===== config.mk =====
export PLATFORM = ihp-sg13g2
export DESIGN_NAME = rst_seq_flat
export DESIGN_NICKNAME = d
export VERILOG_FILES = /design/src/rtl/rst_seq_if.sv /design/src/rtl/rst_seq.sv /design/src/flat_wrapper.sv
export SDC_FILE = /design/constraint.sdc
export NUM_CORES = 1
export LEC_CHECK = 0
export ABC_AREA = 1
export BUFFER_PORTS_ARGS = -buffer_cell sg13g2_buf_2
export CAP_MARGIN = 15
export CORE_MARGIN = 20
export CORE_UTILIZATION = 55
export DETAILED_ROUTE_END_ITERATION = 10
export PLACE_DENSITY = 0.8
export SYNTH_ARGS = -nofsm -noshare
export SYNTH_HDL_FRONTEND = slang
export SYNTH_SLANG_ARGS = --single-unit

===== constraint.sdc =====
create_clock -name clk -period 1.6 [get_ports clk]
set_input_delay 0.08 -clock clk [delete_from_list [all_inputs] [get_ports clk]]
set_output_delay 0.08 -clock clk [all_outputs]
set_load 0.1 [all_outputs]

===== src/rtl/rst_seq_if.sv =====
// Handshake bundle between the clock-generator side and the reset sequencer:
// raw lock/button inputs in, staged resets and debug count out.
interface rst_seq_if;
  logic       locked;
  logic       btn;
  logic       periph_rst;
  logic       core_rst;
  logic       ready;
  logic [7:0] lock_loss_cnt;

  modport master (
    output locked, btn,
    input  periph_rst, core_rst, ready, lock_loss_cnt
  );

  modport slave (
    input  locked, btn,
    output periph_rst, core_rst, ready, lock_loss_cnt
  );
endinterface


===== src/rtl/rst_seq.sv =====
// Staged reset sequencer: waits for a stable clock lock, releases peripherals,
// then the core, and falls back into reset on lock loss or a debounced button press.
module rst_seq #(
  parameter int TB_MODE         = 0,
  parameter int SYNC_STAGES     = 2,
  parameter int HOLD_CYCLES     = 1024,
  parameter int CORE_DELAY      = 16,
  parameter int DEBOUNCE_CYCLES = 65536
) (
  input  logic       clk,
  input  logic       rst,
  rst_seq_if.slave   bus
);

  localparam int SYNC_N  = (TB_MODE != 0) ? 2 : SYNC_STAGES;
  localparam int HOLD_N  = (TB_MODE != 0) ? 4 : HOLD_CYCLES;
  localparam int CORE_N  = (TB_MODE != 0) ? 4 : CORE_DELAY;
  localparam int DEB_N   = (TB_MODE != 0) ? 4 : DEBOUNCE_CYCLES;
  localparam int SEQ_MAX = (HOLD_N > CORE_N) ? HOLD_N : CORE_N;
  localparam int SEQ_W   = (SEQ_MAX > 1) ? $clog2(SEQ_MAX) : 1;
  localparam int DB_W    = (DEB_N > 1) ? $clog2(DEB_N) : 1;

  typedef enum logic [1:0] {
    WAIT_LOCK  = 2'd0,
    HOLD       = 2'd1,
    REL_PERIPH = 2'd2,
    RUN        = 2'd3
  } state_t;

  logic [SYNC_N-1:0] locked_sync_q, locked_sync_d;
  logic [SYNC_N-1:0] btn_sync_q, btn_sync_d;
  logic              btn_db_q, btn_db_d;
  logic [DB_W-1:0]   db_cnt_q, db_cnt_d;
  state_t            state_q, state_d;
  logic [SEQ_W-1:0]  seq_cnt_q, seq_cnt_d;
  logic [7:0]        lock_loss_q, lock_loss_d;
  logic              periph_rst_q, periph_rst_d;
  logic              core_rst_q, core_rst_d;
  logic              ready_q, ready_d;

  logic locked_s;
  logic btn_s;
  logic abort;

  assign locked_s = locked_sync_q[SYNC_N-1];
  assign btn_s    = btn_sync_q[SYNC_N-1];
  assign abort    = !locked_s || btn_db_q;

  always_comb begin
    locked_sync_d = {locked_sync_q[SYNC_N-2:0], bus.locked};
    btn_sync_d    = {btn_sync_q[SYNC_N-2:0], bus.btn};
  end

  // A new button level is accepted only after DEB_N consecutive differing cycles.
  always_comb begin
    btn_db_d = btn_db_q;
    db_cnt_d = '0;
    if (btn_s != btn_db_q) begin
      if (db_cnt_q == DB_W'(DEB_N - 1)) begin
        btn_db_d = btn_s;
      end else begin
        db_cnt_d = db_cnt_q + 1'b1;
      end
    end
  end

  always_comb begin
    state_d     = state_q;
    seq_cnt_d   = seq_cnt_q + 1'b1;
    lock_loss_d = lock_loss_q;
    if (abort) begin
      state_d   = WAIT_LOCK;
      seq_cnt_d = '0;
      if (state_q == RUN && !locked_s && lock_loss_q != 8'hFF) begin
        lock_loss_d = lock_loss_q + 8'd1;
      end
    end else begin
      case (state_q)
        WAIT_LOCK: begin
          state_d   = HOLD;
          seq_cnt_d = '0;
        end
        HOLD: begin
          if (seq_cnt_q == SEQ_W'(HOLD_N - 1)) begin
            state_d   = REL_PERIPH;
            seq_cnt_d = '0;
          end
        end
        REL_PERIPH: begin
          if (seq_cnt_q == SEQ_W'(CORE_N - 1)) begin
            state_d   = RUN;
            seq_cnt_d = '0;
          end
        end
        RUN: begin
          seq_cnt_d = '0;
        end
        default: begin
          state_d   = WAIT_LOCK;
          seq_cnt_d = '0;
        end
      endcase
    end
    // Decoding from the next state lets the registered resets move with the state.
    periph_rst_d = (state_d == WAIT_LOCK) || (state_d == HOLD);
    core_rst_d   = (state_d != RUN);
    ready_d      = (state_d == RUN);
  end

  always_ff @(posedge clk) begin
    if (rst) begin
      locked_sync_q <= '0;
      btn_sync_q    <= '0;
      btn_db_q      <= 1'b0;
      db_cnt_q      <= '0;
      state_q       <= WAIT_LOCK;
      seq_cnt_q     <= '0;
      lock_loss_q   <= 8'd0;
      periph_rst_q  <= 1'b1;
      core_rst_q    <= 1'b1;
      ready_q       <= 1'b0;
    end else begin
      locked_sync_q <= locked_sync_d;
      btn_sync_q    <= btn_sync_d;
      btn_db_q      <= btn_db_d;
      db_cnt_q      <= db_cnt_d;
      state_q       <= state_d;
      seq_cnt_q     <= seq_cnt_d;
      lock_loss_q   <= lock_loss_d;
      periph_rst_q  <= periph_rst_d;
      core_rst_q    <= core_rst_d;
      ready_q       <= ready_d;
    end
  end

  assign bus.periph_rst    = periph_rst_q;
  assign bus.core_rst      = core_rst_q;
  assign bus.ready         = ready_q;
  assign bus.lock_loss_cnt = lock_loss_q;

endmodule


===== src/flat_wrapper.sv =====
// flat-port wrapper written by rule: the top's interface ports become plain ports
module rst_seq_flat 
#(
  parameter int TB_MODE         = 0,
  parameter int SYNC_STAGES     = 2,
  parameter int HOLD_CYCLES     = 1024,
  parameter int CORE_DELAY      = 16,
  parameter int DEBOUNCE_CYCLES = 65536
)
  (clk, rst, bus_locked, bus_btn, bus_periph_rst, bus_core_rst, bus_ready, bus_lock_loss_cnt);
  rst_seq_if bus_i ();
  input  logic clk;
  input  logic rst;
  input wire logic [$bits(bus_i.locked)-1:0] bus_locked;
  input wire logic [$bits(bus_i.btn)-1:0] bus_btn;
  output wire logic [$bits(bus_i.periph_rst)-1:0] bus_periph_rst;
  output wire logic [$bits(bus_i.core_rst)-1:0] bus_core_rst;
  output wire logic [$bits(bus_i.ready)-1:0] bus_ready;
  output wire logic [$bits(bus_i.lock_loss_cnt)-1:0] bus_lock_loss_cnt;
  assign bus_i.locked = bus_locked;
  assign bus_i.btn = bus_btn;
  assign bus_periph_rst = bus_i.periph_rst;
  assign bus_core_rst = bus_i.core_rst;
  assign bus_ready = bus_i.ready;
  assign bus_lock_loss_cnt = bus_i.lock_loss_cnt;
  rst_seq #(.TB_MODE(TB_MODE), .SYNC_STAGES(SYNC_STAGES), .HOLD_CYCLES(HOLD_CYCLES), .CORE_DELAY(CORE_DELAY), .DEBOUNCE_CYCLES(DEBOUNCE_CYCLES)) u_core (.clk(clk), .rst(rst), .bus(bus_i));
endmodule

==> impl_metrics.json, run 1 <==
{
  "status": "finished clean",
  "wirelength_mm": 4.39,
  "core_um2": 5990,
  "dpl.cell_count": 268,
  "taps": 0,
  "ys_seq_area_frac": 0.621,
  "cts_tree": "done",
  "worst_slew_pin_slew_ns": 0.220,
  "antenna_cells": 0,
  "cp.arrival_ns": 1.65,
  "crit_fanout": 8,
  "metal3_length_mm": 1.73,
  "powerDensity_nw_per_um2": 464,
  "cp-start-kind": "flip-flop",
  "hold_viol": 0,
  "grt_pass1_vias": 1397,
  "mostFrequentLayoutCells": "tiehi (44), dfrbpq_1 (40), nor2_1 (37)",
  "dieArea_um2": 14300,
  "wire_per_inst_um": 15.0,
  "clock_sinks": 44,
  "slew_headroom": 0.912,
  "slew_violations": 0,
  "synth_seq_cells": 44,
  "metal4_length_um": 40,
  "start_util": 0.579,
  "post_layout_nonfiller_instances": 293,
  "syn_area_um2": 3470,
  "drive_gt1_frac": 0.140,
  "io_pins": 15,
  "grt_use_total": 0.0462,
  "rsz0062_at_grt": "yes",
  "cts_root_buffer": "buf_4",
  "synth_cells": 209,
  "cts_buffers": 9,
  "num_rows": 20,
  "critPathKind": "reg -> reg",
  "postRouteAntennaNets": 0,
  "maxClockFrequency_mhz": 649,
  "p_leak_nw": 129,
  "synth.distinct_cells": 20,
  "post-dp-hpwl_mm": 3.22,
  "final_common_cell": "tiehi",
  "dr.max_layer_used": "Metal4",
  "finalSetupViolCount": 0,
  "layout.nets": 295,
  "syn2layout_area_growth_pct": 22.0,
  "viasPerCell": 4.76,
  "clock-skew-final_ns": 0.00149,
  "grt-ovfl-total": 0,
  "hp-class": "reg -> reg",
  "grt_antenna_before_repair": 0,
  "chipWidth_um": 119,
  "gp_congestion": 0.481,
  "fin_crit_sh": 0.963,
  "fin_crit_ns": 1.54,
  "cts_buffer_depth": 2,
  "io_buffers": 14,
  "ys_warn_count": 1,
  "clk_latency_ns": 0.22,
  "end_kind": "flip-flop",
  "cts_htree_levels": 3,
  "drtPass1Iterations": 4,
  "drt_iter0_markers": 58,
  "power.total_mw": 1.96,
  "whs_ns": 0.260,
  "syn_area_per_cell_um2": 16.6,
  "clk_pin_slew_ns": 0.04,
  "max_cap_violations": 0,
  "drcViolationCount": 0,
  "drv_fanout": 0,
  "drt-metal2-wl_mm": 2.62,
  "die_h_um": 119,
  "grt_pass1_wl_mm": 7.32,
  "cp_data_required_time_ns": 1.71,
  "grt_max_degree": 9,
  "via_count": 1395,
  "ir_worst_vdd_uv": 2640
}
[sequential cells by signal, indices dropped and copies added, names as in the netlist]
| signal | count |
|---|---|
| u_core.bus.core_rst | 1 |
| u_core.seq_cnt_q | 10 |
| u_core.bus.periph_rst | 1 |
| u_core.btn_db_q | 1 |
| u_core.db_cnt_q | 16 |
| u_core.bus.lock_loss_cnt | 8 |
| u_core.state_q | 2 |
| u_core.locked_sync_q | 2 |
| u_core.bus.ready | 1 |
| u_core.btn_sync_q | 2 |
[synth_stat cells]
| master | count | share of area |
|---|---|---|
| tiehi | 1 | 0.0021 |
| nor2_1 | 37 | 0.077 |
| nand3_1 | 3 | 0.0078 |
| nor2b_1 | 8 | 0.021 |
| o21ai_1 | 4 | 0.010 |
| buf_8 | 1 | 0.0068 |
| a21oi_1 | 8 | 0.021 |
| buf_1 | 2 | 0.0042 |
| and3_1 | 1 | 0.0037 |
| nor4_1 | 2 | 0.0063 |
| dfrbpq_1 | 44 | 0.62 |
| nand2_2 | 2 | 0.0063 |
| nand2b_1 | 1 | 0.0026 |
| nor3_2 | 3 | 0.014 |
| nand2_1 | 21 | 0.044 |
| and2_1 | 2 | 0.0052 |
| inv_1 | 36 | 0.056 |
| nor3_1 | 28 | 0.073 |
| nand4_1 | 4 | 0.013 |
| a21o_1 | 1 | 0.0037 |
[cell type report]
type                            instances  area, µm²
Sequential cell                        44       2160
Fill cell                             276       1750
Multi-Input combinational cell        125       1090
Tie cell                               44        319
Timing Repair Buffer                   31        310
Inverter                               36        203
Clock buffer                            9        131
Clock inverter                          4       21.8
[where the power goes]
| part | switching, mW | internal [mW] | total, mW |
|---|---|---|---|
| clock | 0.229 | 0.214 | 0.443 |
| sequential | 0.00109 | 1.48 | 1.48 |
| combinational | 0.0218 | 0.0133 | 0.0351 |
[worst max-delay path: stages, from the launching register on]
cell	delay, ns
dfrbpq_2	0.19
nand2_2	0.06
nor3_2	0.12
nand4_1	0.19
nor3_2	0.16
nand4_1	0.20
nor3_2	0.14
nand3_1	0.13
nand2_2	0.09
buf_8	0.10
nor3_1	0.04
[path summary, 6_finish.rpt]
path              cells after the start                  from                    to  slack [ns]
setup reg to reg                     10    u_core.db_cnt_q[0]    u_core.db_cnt_q[2]        0.06
hold reg to reg                       1  u_core.btn_sync_q[0]  u_core.btn_sync_q[1]        0.26
hold / removal                        1  u_core.btn_sync_q[0]  u_core.btn_sync_q[1]        0.26
setup / recovery                     10    u_core.db_cnt_q[0]    u_core.db_cnt_q[2]        0.06
[per-stage QoR]
step                worst slack, ns  area [µm²]  utilization  TNS, ns
floorplan                     0.128        3780            -        0
global placement              0.119        3910        0.653        0
detailed placement           0.0636        3910        0.653        0
CTS                          0.0483        4110        0.686        0
global route                -0.0840        4230        0.707    -1.10
finish                       0.0596        4230        0.707        0
[per-layer routing]
layer,global-route usage,vias to the layer above
Metal1,-,815
Metal5,0,-
Metal3,0.0686,14
Metal2,0.123,566
Metal4,0,0
[what timing repair did]
item	CTS	global route
setup buffers	0	9
resized for setup	0	15
setup endpoints to repair	0	20
hold buffers	3	0
endpoints found under the hold margin	3	0
[kinds of logic after synthesis]
logic type | after synthesis | share of synthesized area
and+or+nand+nor | 112 | 0.274
other | 1 | 0.00209
AOI/OAI and AO/OA | 13 | 0.0350
DFF | 44 | 0.621
buffers and inverters | 39 | 0.0675
Power figures use the tool's default switching activity.
==> run 2: changes to the inputs <==
--- a/config.mk
+++ b/config.mk
@@ -10,6 +10,8 @@
 export CAP_MARGIN = 15
+export CELL_PAD_IN_SITES_DETAIL_PLACEMENT = 1
+export CELL_PAD_IN_SITES_GLOBAL_PLACEMENT = 1
 export CORE_MARGIN = 20
-export CORE_UTILIZATION = 55
+export CORE_UTILIZATION = 47
 export DETAILED_ROUTE_END_ITERATION = 10
-export PLACE_DENSITY = 0.8
+export PLACE_DENSITY = 0.84
 export SYNTH_ARGS = -nofsm -noshare
==> constraint.sdc (replaced) <==
create_clock -name clk -period 1.6 [get_ports clk]
set_input_delay 0.32 -clock clk [delete_from_list [all_inputs] [get_ports clk]]
set_output_delay 0.32 -clock clk [all_outputs]
set_load 0.1 [all_outputs]
==> run 2 against run 1 <==
Net effect:
- first-iteration DRC count is 10% higher
- sequential power is essentially flat
- worst setup slack worse by 0.020 ns
- critical path depth up 1
- core utilization fell by 10 points
- count of clock-buffer cells in the layout unchanged
- largest cell class unchanged
- largest power group unchanged
- highest routed layer unchanged
==> impl_metrics.json, run 2 (synthesis results as in run 1) <==
{
  "slowest_delay_ns": 0.20,
  "cts_tree": "done",
  "drcViolationCount": 0,
  "worst_slew_pin_slew_ns": 0.216,
  "maxClockFrequency_mhz": 641,
  "largest_reg_flops": 16,
  "layout_setup_ws_ns": 0.0399,
  "dpl.cell_count": 269,
  "reg2reg_slack_ns": 0.04,
  "grt_max_degree": 9,
  "whs_ns": 0.242,
  "io_buffers": 14,
  "postRouteAntennaNets": 0,
  "clock-skew-final_ns": 0.00540,
  "grt_pass1_vias": 1589,
  "clk_pin_slew_ns": 0.05,
  "cp_data_required_time_ns": 1.71,
  "io_pins": 15,
  "dpl_worst_slack_ns": 0.0177,
  "slew_headroom": 0.914,
  "wirelength_mm": 5.87,
  "taps": 0,
  "viasPerCell": 4.97,
  "status": "finished clean",
  "drv_fanout": 0,
  "powerDensity_nw_per_um2": 460,
  "finalSetupViolCount": 0,
  "critPathMostFrequentCell": "nor3_2",
  "layout.nets": 308,
  "hold_viol": 0,
  "fin_crit_sh": 0.975,
  "grt_pass1_wl_mm": 9.06,
  "antenna_cells": 0,
  "drive_gt1_frac": 0.144,
  "n_fill_cell": 505,
  "crit_slowest_cell": "dfrbpq_2",
  "mostFrequentLayoutCells": "tiehi (44), dfrbpq_1 (41), inv_1 (38)",
  "num_rows": 22,
  "post_layout_nonfiller_instances": 306,
  "via_count": 1521,
  "chipWidth_um": 126,
  "crit_path_cell_trace": "nand2_2, nor3_2, nand4_1, buf_2, nor3_2, nand4_1, nor3_2, nand3_1, nand2_2, buf_4, nor3_1",
  "core_um2": 7110,
  "cp.arrival_ns": 1.67,
  "start_util": 0.488,
  "post-dp-hpwl_mm": 3.86,
  "hp-class": "in -> reg",
  "r2r-start": "u_core.db_cnt_q[0]",
  "largest_register": "u_core.db_cnt_q",
  "final_common_cell": "tiehi",
  "crit_fanout": 8,
  "drt_iter0_markers": 64,
  "power.total_mw": 1.98,
  "hold_start": "bus_locked",
  "syn2layout_area_growth_pct": 23.9,
  "fin_crit_ns": 1.56,
  "drtPass1Iterations": 4,
  "r2r-end": "u_core.db_cnt_q[4]",
  "rr_worst_depth": 11,
  "clock_sinks": 44,
  "max_cap_violations": 0,
  "wire_per_inst_um": 19.2,
  "dieArea_um2": 15900,
  "hold_depth": 2,
  "grt_use_total": 0.0514,
  "gp_congestion": 0.465,
  "slew_violations": 0,
  "cp-start-kind": "flip-flop",
  "grt-ovfl-total": 0,
  "holdPathEnd": "u_core.locked_sync_q[0]",
  "cts_buffers": 9,
  "cts_buffer_depth": 2,
  "die_h_um": 126,
  "grt_antenna_before_repair": 0,
  "critPathKind": "reg -> reg",
  "clk_latency_ns": 0.23,
  "setup_tns_ns": 0,
  "cts_root_buffer": "buf_4",
  "ir_worst_vdd_uv": 2670,
  "p_leak_nw": 154,
  "end_kind": "flip-flop",
  "cts_htree_levels": 3
}
==> run 2: changes by cell type in the layout (fill, tap and decap cells not counted), sizes merged <==
cell,delta
buf,+16
dlygate4sd3,-3
==> run 2: metrics by stage <==
step	utilization	instance area [µm²]
2_1_floorplan	-	3780
3_3_place_gp	0.551	3920
3_5_place_dp	0.551	3920
4_1_cts	0.586	4160
5_1_grt	0.605	4300
6_report	0.605	4300
==> run 2: worst max-delay path by stage <==
stage / start / to / slack, ns / depth (start not counted)
2_1_floorplan: u_core.bus.lock_loss_cnt[2] / u_core.bus.lock_loss_cnt[3] / 0.13 / 10
3_3_place_gp: u_core.db_cnt_q[0] / u_core.db_cnt_q[3] / 0.13 / 10
3_5_place_dp: u_core.db_cnt_q[0] / u_core.db_cnt_q[7] / 0.02 / 10
4_1_cts: u_core.db_cnt_q[0] / u_core.db_cnt_q[8] / -0.009 / 16
5_1_grt: u_core.db_cnt_q[0] / u_core.db_cnt_q[7] / -0.06 / 11
6_report: u_core.db_cnt_q[0] / u_core.db_cnt_q[4] / 0.04 / 11
==> run 2: power breakdown <==
part / switching, mW / internal [mW] / total, mW
combinational: 0.0227 / 0.00817 / 0.0309
sequential: 0.00146 / 1.48 / 1.48
clock: 0.247 / 0.214 / 0.462
==> run 2: layer usage <==
| layer | wire [µm] | track usage | vias up | part of all wire |
|---|---|---|---|---|
| Metal1 | - | - | 841 | - |
| Metal2 | 3650 | 0.147 | 662 | 0.62 |
| Metal3 | 2110 | 0.0689 | 18 | 0.36 |
| Metal4 | 110 | 0 | 0 | 0.019 |
| Metal5 | 0 | 0 | - | 0 |
==> run 2: layout make-up <==
cell class,instances,area [µm²],share of cell area
clock buffers,9,131,0.0304
clock inverters,4,21.8,0.00507
tie cells,44,319,0.0743
inverters,36,200,0.0464
flip-flops and latches,44,2160,0.503
multi-input cells,125,1110,0.258
repair buffers,44,356,0.0827
==> run 2: timing repair <==
| action | 4_1_cts | 5_1_grt |
|---|---|---|
| endpoints found under the setup margin | 6 | 21 |
| pin swaps | 3 | 7 |
| gates cloned | 0 | 0 |
| hold buffers | 0 | 0 |
| gates resized for setup | 0 | 16 |
| setup buffers | 13 | 14 |
==> run 2: critical path, delay by kind of cell, from the launching register on <==
kind	cells	cell delay, ns
AND/OR/NAND/NOR	9	1.01
buffers and inverters	2	0.25
flip-flops	1	0.20
==> run 3: changes to the inputs <==
Settings changed: CORE_UTILIZATION 47 to 34, PLACE_DENSITY 0.84 to 0.64, TNS_END_PERCENT from default to 10.
==> run 3 against run 2 <==
Net effect:
- sequential power about the same
- core utilization decreased by 19 points
- first-iteration DRC count decreased by 41%
- power decreased by 0.43%
- worst setup slack improved by 0.15 ns
- fmax increased by 10%
- global-route usage decreased by 1.6 points
- via count decreased by 9.5%
- design area decreased by 4.2%
- final cell count decreased by 7.2%
- largest power group unchanged
- highest routed layer unchanged
==> impl_metrics.json, run 3 (synthesis results as in run 1) <==
{
  "io_buffers": 14,
  "crit_fanout": 3,
  "multiInputGateArea_um2": 1090,
  "antenna_cells": 0,
  "drv_fanout": 0,
  "whs_ns": 0.240,
  "wirelength_mm": 4.71,
  "drtPass1Iterations": 5,
  "max_cap_violations": 0,
  "num_rows": 26,
  "hp-class": "in -> reg",
  "n_fill_cell": 701,
  "clock_sinks": 44,
  "p_sw_mw": 0.264,
  "crit_path_cell_trace": "nand2_1, inv_2, nand2_2, inv_2, nand2_1, inv_1, nand2_1, inv_1, nand2_1, inv_1, nand2_1, inv_1, nand2_1, inv_1, nand2_2, nor2b_2, nand2b_1, a21oi_2, inv_1",
  "postRouteAntennaNets": 0,
  "syn2layout_area_growth_pct": 18.7,
  "dpl_worst_slack_ns": 0.0867,
  "via_count": 1377,
  "grt_antenna_before_repair": 0,
  "clock-skew-final_ns": 0.00459,
  "pwr-share-clk": 0.232,
  "cp_data_required_time_ns": 1.71,
  "grt_use_total": 0.0350,
  "drt_iter0_markers": 38,
  "wire_per_inst_um": 16.6,
  "io_pins": 15,
  "cts_buffers": 9,
  "cp.arrival_ns": 1.53,
  "grt_pass1_wl_mm": 7.90,
  "largest_reg_flops": 16,
  "p_sw_frac": 0.134,
  "worst_slew_pin_slew_ns": 0.215,
  "fin_crit_ns": 1.41,
  "drive_gt1_frac": 0.127,
  "slew_violations": 0,
  "p_leak_nw": 349,
  "cts_buffer_depth": 2,
  "dieArea_um2": 19900,
  "critPathTopFamily": "simple AND/OR/NAND/NOR gates",
  "grt_pass1_vias": 1483,
  "hold_buffers": 0,
  "rsz0062_at_grt": "no",
  "ir_worst_vdd_uv": 3460,
  "largest_register": "u_core.db_cnt_q",
  "critPathKind": "reg -> reg",
  "chipWidth_um": 141,
  "crit_slowest_cell": "dfrbpq_1",
  "slowest_delay_ns": 0.19,
  "seq_area_um2": 2160,
  "taps": 0,
  "powerDensity_nw_per_um2": 478,
  "status": "finished clean",
  "cp-start-kind": "flip-flop",
  "pwr-share-seq": 0.754,
  "setup_tns_ns": 0,
  "mostFrequentLayoutCells": "tiehi (44), dfrbpq_1 (43), inv_1 (38)",
  "finalSetupViolCount": 0,
  "hold_viol": 0,
  "power.total_mw": 1.97,
  "clk_pin_slew_ns": 0.05,
  "utilization": 0.416,
  "layout.nets": 286,
  "core_um2": 9910,
  "start_util": 0.350,
  "cts_tree": "done",
  "p_int_mw": 1.70,
  "gp_congestion": 0.475,
  "cts_htree_levels": 3,
  "viasPerCell": 4.85,
  "clk_latency_ns": 0.22,
  "die_h_um": 141,
  "end_kind": "flip-flop",
  "grt_max_degree": 9,
  "layout_setup_ws_ns": 0.188,
  "maxClockFrequency_mhz": 708,
  "slew_headroom": 0.914,
  "drcViolationCount": 0,
  "final_common_cell": "tiehi",
  "cts_root_buffer": "buf_4",
  "post-dp-hpwl_mm": 3.61,
  "grt-ovfl-total": 0,
  "combinationalPowerShare": 0.014,
  "fin_crit_sh": 0.882,
  "crit_buf_inv": 8
}
==> run 3: cell types whose count changed in the layout (fill, tap and decap cells not counted) <==
cell / previous run / this run
buf_1: 27 / 7
nor3_2: 5 / 3
buf_2: 16 / 14
nor2_1: 35 / 37
nor2_2: 2 / 0
dfrbpq_2: 3 / 1
nor3_1: 26 / 28
dfrbpq_1: 41 / 43
buf_8: 0 / 1
buf_4: 10 / 9
==> run 3: per-stage QoR <==
step,instance area (µm²),std cells
detailed placement,3940,271
floorplan,3780,252
finish,4120,284
global route,4120,284
global placement,3940,271
CTS,4100,284
==> run 3: cell type report <==
class / count / share of cell area
clock buffers: 9 / 0.0317
clock inverters: 4 / 0.00529
inverters: 36 / 0.0485
multi-input cells: 125 / 0.264
flip-flops and latches: 44 / 0.524
tie cells: 44 / 0.0775
repair buffers: 22 / 0.0489
==> run 3: repair_timing <==
item | 4_1_cts | 5_1_grt
setup buffers | 0 | 0
setup endpoints to repair | 0 | 4
gates resized for setup | 0 | 7
==> run 3: path summary, 6_finish.rpt <==
check,from,endpoint,slack [ns],depth (start not counted)
setup / recovery,u_core.seq_cnt_q[1],u_core.bus.periph_rst,0.19,19
hold / removal,rst,u_core.bus.lock_loss_cnt[7],0.24,2
setup reg to reg,u_core.seq_cnt_q[1],u_core.bus.periph_rst,0.19,19
hold reg to reg,u_core.locked_sync_q[0],u_core.locked_sync_q[1],0.26,1
==> run 3: worst register-to-register path: cells and delay by family (launching register included) <==
kind            cells  stage delay [ns]
buf+inv             8             0.42
simple gates       10             0.60
flops               1             0.19
compound gates      1             0.08
==> run 3: routing by layer <==
metal / track usage / vias up / routed length (µm)
Metal1: - / 805 / -
Metal2: 0.0875 / 570 / 2700
Metal3: 0.0562 / 2 / 2000
Metal4: 0 / 0 / 9
Metal5: 0 / - / 0
==> run 3: power by group through the flow <==
stage               sequential [mW]  combinational, mW  clock (mW)
floorplan                      1.50             0.0214           0
global placement               1.50             0.0269           0
detailed placement             1.50             0.0269           0
CTS                            1.48             0.0270       0.483
global route                   1.48             0.0336       0.516
finish                         1.48             0.0282       0.457
